==> config.mk <==
export PLATFORM = ihp-sg13g2
export DESIGN_NAME = fpga_input_debouncer
export DESIGN_NICKNAME = d
export VERILOG_FILES = /design/src/rtl/fpga_input_debouncer.sv
export SDC_FILE = /design/constraint.sdc
export NUM_CORES = 1
export LEC_CHECK = 0
export BUFFER_PORTS_ARGS = -buffer_cell sg13g2_buf_4
export CORE_MARGIN = 20
export CORE_UTILIZATION = 58
export DETAILED_ROUTE_END_ITERATION = 12
export HOLD_SLACK_MARGIN = 0.12
export PLACE_DENSITY = 0.92
export REMOVE_ABC_BUFFERS = 1
export SLEW_MARGIN = 15
export SYNTH_ARGS = -nofsm -noshare
export SYNTH_HDL_FRONTEND = slang
export SYNTH_SLANG_ARGS = --single-unit
==> constraint.sdc <==
create_clock -name clk_i -period 1.8 [get_ports clk_i]
set_input_delay 0 -clock clk_i [delete_from_list [all_inputs] [get_ports clk_i]]
set_output_delay 0 -clock clk_i [all_outputs]
set_load 0.05 [all_outputs]
==> src/rtl/fpga_input_debouncer.sv <==
// Purpose: debounces NUM_CH asynchronous board inputs. Each input is synchronized,
//          then accepted only after STABLE_TICKS consecutive sample ticks of mismatch.
// Latency: 2 sync cycles + (STABLE_TICKS-1)*TICK_DIV + k + 1 cycles (1 <= k <= TICK_DIV).
// Backpressure: none; db_o/rise_o/fall_o/tick_o are free-running level/strobe outputs.
//
// Ports:
//   clk_i   single clock, all state on its rising edge
//   rst_i   asynchronous, active-high reset
//   en_i    debounce enable; when low the prescaler and counters are parked, db_o holds
//   raw_i   asynchronous board inputs
//   db_o    debounced levels (registered)
//   rise_o  one-cycle pulse when db_o goes 0->1, coincident with the new db_o value
//   fall_o  one-cycle pulse when db_o goes 1->0, coincident with the new db_o value
//   tick_o  one-cycle sample-tick strobe
module fpga_input_debouncer #(
    parameter int                NUM_CH       = 7,
    parameter int                TICK_DIV     = 200000,
    parameter int                STABLE_TICKS = 10,
    parameter logic [NUM_CH-1:0] RESET_VAL    = '0
) (
    input  logic              clk_i,
    input  logic              rst_i,
    input  logic              en_i,
    input  logic [NUM_CH-1:0] raw_i,
    output logic [NUM_CH-1:0] db_o,
    output logic [NUM_CH-1:0] rise_o,
    output logic [NUM_CH-1:0] fall_o,
    output logic              tick_o
);

    localparam int PW = $clog2(TICK_DIV);
    localparam int CW = $clog2(STABLE_TICKS + 1);

    localparam logic [PW-1:0] PRESC_LAST = PW'(TICK_DIV - 1);
    localparam logic [CW-1:0] CNT_LAST   = CW'(STABLE_TICKS - 1);

    logic [NUM_CH-1:0] meta;
    logic [NUM_CH-1:0] sync;
    logic [PW-1:0]     presc;
    logic [CW-1:0]     cnt [NUM_CH];

    // Two-flop synchronizer. It keeps sampling while en_i is low so that the
    // debounce restarts from the current pad level when enabled again.
    always_ff @(posedge clk_i or posedge rst_i) begin
        if (rst_i) begin
            meta <= RESET_VAL;
            sync <= RESET_VAL;
        end else begin
            meta <= raw_i;
            sync <= meta;
        end
    end

    // Prescaler parks at 0 while disabled, so the first tick after enabling
    // is always a full TICK_DIV period away.
    always_ff @(posedge clk_i or posedge rst_i) begin
        if (rst_i) begin
            presc <= '0;
        end else if (!en_i) begin
            presc <= '0;
        end else if (presc == PRESC_LAST) begin
            presc <= '0;
        end else begin
            presc <= presc + PW'(1);
        end
    end

    // Since presc is 0 in reset and TICK_DIV >= 2, tick_o is 0 during reset.
    assign tick_o = en_i && (presc == PRESC_LAST);

    // Per-channel stability counters. Any cycle in which the synchronized input
    // agrees with db_o (or the block is disabled) discards the partial count, so
    // only an uninterrupted mismatch spanning STABLE_TICKS ticks is accepted.
    always_ff @(posedge clk_i or posedge rst_i) begin
        if (rst_i) begin
            db_o   <= RESET_VAL;
            rise_o <= '0;
            fall_o <= '0;
            for (int i = 0; i < NUM_CH; i++) begin
                cnt[i] <= '0;
            end
        end else begin
            rise_o <= '0;
            fall_o <= '0;
            for (int i = 0; i < NUM_CH; i++) begin
                if (!en_i || (sync[i] == db_o[i])) begin
                    cnt[i] <= '0;
                end else if (tick_o) begin
                    if (cnt[i] == CNT_LAST) begin
                        // Edge pulses are registered alongside db_o so they
                        // appear in the same cycle as the new level.
                        db_o[i]   <= sync[i];
                        rise_o[i] <= sync[i];
                        fall_o[i] <= ~sync[i];
                        cnt[i]    <= '0;
                    end else begin
                        cnt[i] <= cnt[i] + CW'(1);
                    end
                end
            end
        end
    end

endmodule

==> results.json, run 1 <==
{
  "postCtsSetupBuffers": 0,
  "hold_class": "primary input to flip-flop",
  "period_share_pct": 88.6,
  "die_w_um": 147,
  "synth_cell_types": 28,
  "r2r_cells": 6,
  "cpPeakStageDelay_ns": 0.23,
  "maxCapViolCount": 0,
  "cp_top_family": "simple AND/OR/NAND/NOR gates",
  "fillers": 457,
  "yosysTopAreaCell": "dfrbpq_1",
  "peakVddDrop_v": 0.00453,
  "place_congestion": 0.486,
  "synth_commonest_cells": "81 x dfrbpq_1, 29 x nor2_1, 28 x inv_1",
  "worstSetupPathType": "flip-flop to output pin",
  "drt_iter0_markers": 277,
  "path_cells": "nor2b_1 > nand4_1 > nor2_2 > buf_1 > and2_1 > buf_4",
  "antenna_cells": 0,
  "cp_max_fo": 7,
  "dieHeight_um": 147,
  "path_buf_inv": 2,
  "min_to": "meta[0]",
  "max_freq_mhz": 627,
  "antenna_found_initial": 0,
  "power.static_leakage_nw": 238,
  "htree_levels": 4,
  "yosysSeqAreaShare_pct": 59.7,
  "drive_gt1_share_pct": 11.6,
  "skew_ns": 0.00443,
  "cts_resized": 0,
  "startpoint": "presc[16]",
  "multi_input_area_mm2": 0.00242,
  "whs_ns": 0.135,
  "grt-ovfl-total": 0,
  "vias_per_cell": 6.22,
  "path_clk_slew_ns": 0.04,
  "io_pins": 32,
  "cts_buffers": 17,
  "r2r_start": "presc[16]",
  "failed_checks": "fanout limit",
  "outcome": "finished, violations left",
  "hold_violations": 0,
  "setup_ws_ns": 0.205,
  "fin_tns_setup_ns": 0,
  "dr.pass1.iters": 4,
  "p_total_mw": 3.72,
  "insertion_delay_ns": 0.34,
  "fp.coreArea_mm2": 0.0109,
  "vias": 2787,
  "grt_max_degree": 17,
  "endpoint_kind": "output pin",
  "dieArea_mm2": 0.0216,
  "final_util_pct": 72.7,
  "cts_tree": "built",
  "dp_worst_setup_slack_ns": 0.292,
  "taps": 0,
  "grtUsageTotal_pct": 7.39,
  "start_kind": "flip-flop",
  "drv_fanout": 1,
  "ant_nets": 0,
  "grt_pass1_wl_mm": 18.2,
  "dp_hpwl_mm": 7.57,
  "register_area_mm2": 0.00397,
  "power_density_mw_per_mm2": 470,
  "syn2layout_area_growth_pct": 18.9,
  "clock-sinks": 81,
  "start_util_pct": 61.1,
  "arrival_ns": 1.59,
  "synth_cells": 352,
  "ys_ff_latch": 81,
  "tightest_slew_ns": 0.373,
  "slew_violations": 0,
  "num_rows": 27,
  "routed_wl_mm": 11.1,
  "ys_warn_count": 1,
  "synth.avg_cell_area_um2": 18.9,
  "hold_depth": 2,
  "synth-main-ff-cell": "dfrbpq_1",
  "wire_per_inst_um": 24.8,
  "clockBufferDepth": 2,
  "grt_pass1_vias": 2826,
  "worstReg2RegEnd": "db_o[1]",
  "clock-root-buffer": "buf_4",
  "rrSetupSlack_ns": 0.26,
  "yosysMostFrequentCell": "dfrbpq_1",
  "cp_slowest_cell": "buf_1",
  "slew_headroom_pct": 85.1,
  "numPortBuffers": 31,
  "hold_start": "raw_i[0]",
  "route.detailed.drc": 0,
  "finalSetupViolCount": 0,
  "rsz0062_at_grt": "false",
  "period_needed_ns": 1.59,
  "fin_nets": 445,
  "synthesis.area_mm2": 0.00665,
  "synth_area_leaders": "dfrbpq_1 60%, xnor2_1 5.2%, o21ai_1 3.7%",
  "cp.required_ns": 1.80,
  "synth_top_cell_area_share_pct": 59.7
}
placed cells by master, fill, tap and decap left out:
master and n:
a21oi_1 14, and2_1 11, and3_1 1, and4_1 2, buf_1 29, buf_4 32, buf_8 16, dfrbpq_1 81
dlygate4sd3_1 14, inv_1 43, mux2_1 8, nand2_1 26, nand2_2 1, nand2b_1 2, nand3_1 4, nand4_1 18
nor2_1 29, nor2_2 1, nor2b_1 15, nor3_1 15, nor4_1 9, nor4_2 2, o21ai_1 27, or2_1 3
or3_1 1, or4_1 7, xnor2_1 24, xor2_1 13
report_power, final:
part / internal [mW] / total (mW) / switching [mW]
logic: 0.0408 / 0.0864 / 0.0455
registers: 2.44 / 2.45 / 0.00994
clock network: 0.695 / 1.18 / 0.483
metal layers:
layer | global-route usage [%] | wire, µm | vias up
Metal4 | 0.492 | 487 | 0
Metal3 | 9.87 | 4310 | 83
Metal1 | - | - | 1435
Metal5 | 0 | 0 | -
Metal2 | 20.6 | 6320 | 1269
final cells by class:
cell class              count  area share [%]
flip-flops and latches     81            50.2
multi-input cells         233            30.6
repair buffers             74            11.2
clock buffers              17            4.96
inverters                  28            1.93
clock inverters            15            1.03
metrics by stage:
stage,std cells,area (µm²)
global placement,402,7200
detailed placement,402,7200
finish,448,7910
CTS,445,7860
global route,448,7910
floorplan,342,6540
worst reg2reg max path: stages (launching register included):
cell and delay [ns]:
dfrbpq_1 0.22, nor2b_1 0.14, nand4_1 0.19, nor2_2 0.21, buf_1 0.23, nand4_1 0.25
mux2_1 0.18
sequential cells by signal, indices dropped and copies added (netlist names):
name    flops
sync        7
meta        7
cnt        28
fall_o      7
rise_o      7
presc      18
db_o        7
worst max path at each step:
stage               endpoint  slack [ns]  depth (start not counted)
floorplan             cnt[0]        0.19                          1
global placement     db_o[1]        0.37                          6
detailed placement   db_o[0]        0.29                          6
CTS                   tick_o        0.21                          6
global route          tick_o        0.07                          6
finish                tick_o        0.21                          6
kinds of logic (layout without fill, tap and decap cells):
| group | after synthesis | count (layout) | synth area share [%] |
|---|---|---|---|
| buffers and inverters | 38 | 134 | 3.88 |
| DFF | 81 | 81 | 59.7 |
| and+or+nand+nor | 147 | 147 | 20.6 |
| xor gates and xnor gates | 37 | 37 | 8.08 |
| AOI/OAI and AO/OA | 41 | 41 | 5.59 |
| muxes | 8 | 8 | 2.18 |
what timing repair did:
item                                    4_1_cts  5_1_grt
hold buffers                                 11        3
hold endpoints to repair                     46        3
endpoints found under the setup margin        0        0
Power figures use the tool's default switching activity.
==> run 2: changes to the inputs <==
--- a/config.mk
+++ b/config.mk
@@ -7,10 +7,10 @@
 export LEC_CHECK = 0
 export BUFFER_PORTS_ARGS = -buffer_cell sg13g2_buf_4
 export CORE_MARGIN = 20
-export CORE_UTILIZATION = 58
+export CORE_UTILIZATION = 53
 export DETAILED_ROUTE_END_ITERATION = 12
 export HOLD_SLACK_MARGIN = 0.12
-export PLACE_DENSITY = 0.92
+export PLACE_DENSITY = 0.89
 export REMOVE_ABC_BUFFERS = 1
 export SLEW_MARGIN = 15
 export SYNTH_ARGS = -nofsm -noshare
==> constraint.sdc (replaced) <==
create_clock -name clk_i -period 1.44 [get_ports clk_i]
set_input_delay 0 -clock clk_i [delete_from_list [all_inputs] [get_ports clk_i]]
set_output_delay 0 -clock clk_i [all_outputs]
set_load 0.05 [all_outputs]
==> run 2 against run 1 <==
Compared with the run above:
- the run still ends with fanout limit unresolved
- register-to-register slack worse by 0.22 ns
- largest power group unchanged
- critical path depth unchanged
- via count rose by 1.7%
- power is 25% higher
==> results.json, run 2 (synthesized netlist as in run 1, its figures left out) <==
{
  "largest_reg_flops": 28,
  "power_switching_share_pct": 14.1,
  "grt_max_degree": 17,
  "power.static_leakage_nw": 288,
  "hold_start": "meta[2]",
  "clock-root-buffer": "buf_4",
  "grt_pass1_vias": 2847,
  "maxCapViolCount": 0,
  "drv_fanout": 1,
  "hold_violations": 0,
  "fin_nets": 455,
  "slew_violations": 0,
  "grt-ovfl-total": 0,
  "final_util_pct": 68.1,
  "hold_class": "flip-flop to flip-flop",
  "dr.pass1.iters": 4,
  "num_rows": 28,
  "dp_hpwl_mm": 7.79,
  "start_util_pct": 56.4,
  "cts_buffers": 17,
  "clockBufferDepth": 2,
  "cp_top_family": "simple AND/OR/NAND/NOR gates",
  "layout_common_cells": "80 x dfrbpq_1, 43 x inv_1, 33 x buf_4, 31 x buf_1, 29 x nor2_1",
  "route.detailed.drc": 0,
  "cp_slowest_cell": "or4_1",
  "taps": 0,
  "insertion_delay_ns": 0.33,
  "period_needed_ns": 1.40,
  "grtUsageTotal_pct": 6.37,
  "dieArea_mm2": 0.0231,
  "power_density_mw_per_mm2": 577,
  "r2r_start": "presc[6]",
  "drt_iter0_markers": 165,
  "place_congestion": 0.513,
  "skew_ns": 0.00341,
  "io_pins": 32,
  "fillers": 532,
  "ant_nets": 0,
  "drive_gt1_share_pct": 12.9,
  "peakVddDrop_v": 0.0106,
  "path_cells": "nand2b_1 > or4_1 > nor2_2 > buf_4 > nand4_1 > nor3_1",
  "min_to": "sync[2]",
  "endpoint_kind": "flip-flop",
  "fin_tns_setup_ns": 0,
  "p_seq_share_pct": 66.2,
  "slew_headroom_pct": 88.7,
  "tightest_slew_ns": 0.284,
  "arrival_ns": 1.58,
  "fp.coreArea_mm2": 0.0118,
  "cp.required_ns": 1.62,
  "switchingPower_mw": 0.655,
  "period_share_pct": 97.1,
  "whs_ns": 0.193,
  "grt_pass1_wl_mm": 17.2,
  "rrSetupSlack_ns": 0.04,
  "placed_cells": 407,
  "cpPeakStageDelay_ns": 0.25,
  "worstSetupPathType": "flip-flop to flip-flop",
  "wire_per_inst_um": 23.4,
  "cts_tree": "built",
  "outcome": "finished, violations left",
  "antenna_cells": 0,
  "p_clk_share_pct": 31.4,
  "finalSetupViolCount": 0,
  "worstReg2RegEnd": "rise_o[3]",
  "syn2layout_area_growth_pct": 20.8,
  "dieHeight_um": 152,
  "vias": 2834,
  "hold_depth": 0,
  "failed_checks": "fanout limit",
  "instances_no_fill": 458,
  "numPortBuffers": 31,
  "path_clk_slew_ns": 0.03,
  "clock-sinks": 81,
  "antenna_found_initial": 0,
  "power_frac_comb_pct": 2.4,
  "path_buf_inv": 1,
  "htree_levels": 4,
  "largest_register": "cnt",
  "max_freq_mhz": 715,
  "reg_top3": "cnt: 28 flops, presc: 18 flops",
  "start_kind": "flip-flop",
  "final_common_cell": "dfrbpq_1",
  "p_total_mw": 4.63,
  "die_w_um": 152,
  "vias_per_cell": 6.19,
  "routed_wl_mm": 10.7,
  "p_int_mw": 3.98,
  "r2r_cells": 6,
  "cp_max_fo": 6
}
-- run 2: cell types whose count changed in the layout (fill, tap and decap cells not counted) --
| cell | change |
|---|---|
| dfrbpq_2 | +1 |
| buf_4 | +1 |
| buf_1 | +2 |
| dlygate4sd3_1 | +2 |
| buf_2 | +4 |
| buf_8 | +1 |
| dfrbpq_1 | -1 |
-- run 2: what timing repair did --
item / 4_1_cts / 5_1_grt
hold endpoints to repair: 57 / 6
setup buffers: 0 / 3
setup endpoints to repair: 0 / 23
hold buffers: 10 / 6
resized for setup: 0 / 4
-- run 2: worst max path at each step --
| stage | cells after the start | slack [ns] | to | startpoint |
|---|---|---|---|---|
| 2_1_floorplan | 1 | -0.17 | cnt[0] | rst_i |
| 3_3_place_gp | 7 | 0.12 | cnt[26] | presc[0] |
| 3_5_place_dp | 7 | 0.04 | cnt[10] | presc[0] |
| 4_1_cts | 6 | 0.02 | db_o[3] | presc[0] |
| 5_1_grt | 6 | -0.01 | tick_o | presc[6] |
| 6_report | 6 | 0.04 | rise_o[3] | presc[6] |
-- run 2: stage by stage --
step	setup slack, ns	area, µm²
after floorplan	-0.172	6540
after global placement	0.117	7260
after detailed placement	0.0357	7260
after CTS	0.0222	7900
after global routing	-0.0104	8030
final	0.0416	8030
-- run 2: layout make-up --
class | instances | area, µm² | share of cell area [%]
sequential | 81 | 3970 | 49.4
inverter | 28 | 152 | 1.90
clock buffer | 17 | 392 | 4.88
multi-input combinational | 233 | 2420 | 30.2
timing repair buffer | 84 | 1010 | 12.6
clock inverter | 15 | 81.6 | 1.02
-- run 2: metal layers --
metal   up-vias  track usage [%]  routed length, µm
Metal3       83             9.57               4350
Metal5        -                0                  0
Metal1     1456                -                  -
Metal2     1295             16.6               5860
Metal4        0            0.157                495
-- run 2: worst reg2reg max path: stages, from the launching register on --
cell	delay (ns)
dfrbpq_1	0.21
nand2b_1	0.12
or4_1	0.25
nor2_2	0.13
buf_4	0.16
nand4_1	0.22
nor3_1	0.16
-- run 2: power by group through the flow --
stage | combinational, mW | clock [mW] | sequential, mW
floorplan | 0.0415 | 0 | 3.10
global placement | 0.0837 | 0 | 3.09
detailed placement | 0.0865 | 0 | 3.10
CTS | 0.104 | 1.48 | 3.06
global route | 0.123 | 1.56 | 3.07
finish | 0.112 | 1.45 | 3.07
==> run 3: changes to the inputs <==
--- a/config.mk
+++ b/config.mk
@@ -11,7 +11,6 @@
 export DETAILED_ROUTE_END_ITERATION = 12
 export HOLD_SLACK_MARGIN = 0.12
 export PLACE_DENSITY = 0.89
-export REMOVE_ABC_BUFFERS = 1
 export SLEW_MARGIN = 15
 export SYNTH_ARGS = -nofsm -noshare
 export SYNTH_HDL_FRONTEND = slang
==> run 3 against run 2 <==
Compared with the run above:
- the flow still finishes with violations (fanout limit)
- final cell count down 0.66%
- global-route usage up 0.31 points
- non-clock buffer count down 3
- sequential cell count unchanged
- core utilization down 0.28 points
- final area down 0.41%
- worst hold slack better by 0.0026 ns
- maximum frequency up 3.5%
- power up 0.19%
- register-to-register slack better by 0.05 ns
- sequential share of layout area up 0.18 points
- critical path depth unchanged
==> results.json, run 3 (synthesized netlist as in run 1, its figures left out) <==
{
  "outcome": "finished, violations left",
  "power_frac_comb_pct": 2.4,
  "place_area_mm2": 0.00725,
  "max_freq_mhz": 740,
  "grt_pass1_wl_mm": 17.7,
  "p_int_mw": 3.98,
  "fin_nets": 452,
  "dieArea_mm2": 0.0231,
  "grt_max_degree": 17,
  "cpPeakStageDelay_ns": 0.24,
  "placed_cells": 407,
  "tightest_slew_ns": 0.257,
  "dp_hpwl_mm": 7.89,
  "cp_slowest_cell": "or4_1",
  "arrival_ns": 1.35,
  "drt_iter0_markers": 159,
  "routed_wl_mm": 10.9,
  "fin_tns_setup_ns": 0,
  "grt-ovfl-total": 0,
  "power_switching_share_pct": 14.3,
  "endpoint_kind": "output pin",
  "die_w_um": 152,
  "cp_max_fo": 7,
  "fp.coreArea_mm2": 0.0118,
  "start_kind": "flip-flop",
  "rsz0062_at_grt": "false",
  "p_clk_share_pct": 31.6,
  "vias": 2815,
  "route.detailed.drc": 0,
  "dr.pass1.iters": 4,
  "cts_buffers": 17,
  "slew_headroom_pct": 89.8,
  "taps": 0,
  "syn2layout_area_growth_pct": 20.3,
  "switchingPower_mw": 0.665,
  "r2r_cells": 6,
  "maxCapViolCount": 0,
  "largest_reg_flops": 28,
  "instances_no_fill": 455,
  "cp.required_ns": 1.44,
  "power.static_leakage_nw": 295,
  "hold_class": "flip-flop to flip-flop",
  "fillers": 508,
  "largest_register": "cnt",
  "period_share_pct": 93.8,
  "place_congestion": 0.513,
  "insertion_delay_ns": 0.34,
  "skew_ns": 0.00584,
  "wire_per_inst_um": 24.0,
  "p_seq_share_pct": 66.0,
  "failed_checks": "fanout limit",
  "cts_tree": "built",
  "path_clk_slew_ns": 0.03,
  "dieHeight_um": 152,
  "grt_pass1_vias": 2815,
  "power_density_mw_per_mm2": 580,
  "vias_per_cell": 6.19,
  "postCtsSetupBuffers": 0,
  "crit_top_cell": "buf_4",
  "clock-sinks": 81,
  "num_rows": 28,
  "layout_common_cells": "81 x dfrbpq_1, 42 x inv_1, 33 x buf_4, 29 x nor2_1, 28 x buf_1",
  "synth_nets": 362,
  "finalSetupViolCount": 0,
  "slew_violations": 0,
  "finish.instance_area_mm2": 0.00800,
  "hold_violations": 0,
  "reg_top3": "cnt: 28 flops, presc: 18 flops",
  "worstSetupPathType": "flip-flop to output pin",
  "peakVddDrop_v": 0.00966,
  "clock-root-buffer": "buf_4",
  "antenna_cells": 0,
  "io_pins": 32,
  "hold_depth": 0,
  "final_common_cell": "dfrbpq_1",
  "antenna_found_initial": 0,
  "numPortBuffers": 31,
  "ant_nets": 0,
  "clockBufferDepth": 2,
  "path_cells": "nand3_1 > or4_1 > nor2_2 > buf_4 > and2_1 > buf_4",
  "drive_gt1_share_pct": 13.2,
  "grtUsageTotal_pct": 6.68,
  "drv_fanout": 1,
  "start_util_pct": 56.4,
  "htree_levels": 4,
  "period_needed_ns": 1.35
}
run 3: path summary, 6_finish.rpt:
check | endpoint | slack [ns] | start
max | tick_o | 0.09 | presc[0]
min | sync[1] | 0.20 | meta[1]
max reg2reg | db_o[0] | 0.09 | presc[0]
min reg2reg | sync[1] | 0.20 | meta[1]
max in group asynchronous | rise_o[4] | 0.58 | rst_i
min in group asynchronous | sync[6] | 0.31 | rst_i
run 3: through the flow:
| step | setup slack, ns | total power, mW | utilization (%) | hold WS [ns] |
|---|---|---|---|---|
| 2_1_floorplan | 0.0897 | 3.14 | - | 0.0322 |
| 3_3_place_gp | 0.143 | 3.18 | 61.5 | 0.0920 |
| 3_5_place_dp | 0.0720 | 3.18 | 61.5 | 0.0919 |
| 4_1_cts | 0.0436 | 4.67 | 67.4 | 0.121 |
| 5_1_grt | 0.00528 | 4.77 | 67.8 | 0.201 |
| 6_report | 0.0894 | 4.64 | 67.8 | 0.196 |
run 3: per-layer routing:
| metal | up-vias | track usage, % | routed length (µm) |
|---|---|---|---|
| Metal4 | 0 | 0.157 | 521 |
| Metal1 | 1452 | - | - |
| Metal5 | - | 0 | 0 |
| Metal3 | 90 | 10.1 | 4590 |
| Metal2 | 1273 | 17.4 | 5830 |
run 3: power groups by stage:
stage / logic (mW) / registers [mW] / clock network (mW)
final: 0.111 / 3.07 / 1.46
after global routing: 0.121 / 3.06 / 1.58
after CTS: 0.109 / 3.06 / 1.49
after detailed placement: 0.0849 / 3.10 / 0
after global placement: 0.0831 / 3.09 / 0
after floorplan: 0.0469 / 3.09 / 0
run 3: area by class of cell:
class                   instances  area [µm²]  share of cell area, %
clock buffers                  17         392                   4.90
clock inverters                15        81.6                   1.02
inverters                      28         154                   1.93
multi-input cells             233        2430                   30.3
flip-flops and latches         81        3970                   49.6
repair buffers                 81         974                   12.2
run 3: timing repair:
item	4_1_cts	5_1_grt
endpoints found under the setup margin	0	16
hold endpoints to repair	48	2
hold buffers	14	2
gates resized for setup	0	5
run 3: worst max-delay path, delay by kind of cell, from the launching register on:
kind	cells	cell delay, ns
buf+inv	2	0.25
flops	1	0.23
simple gates	4	0.52
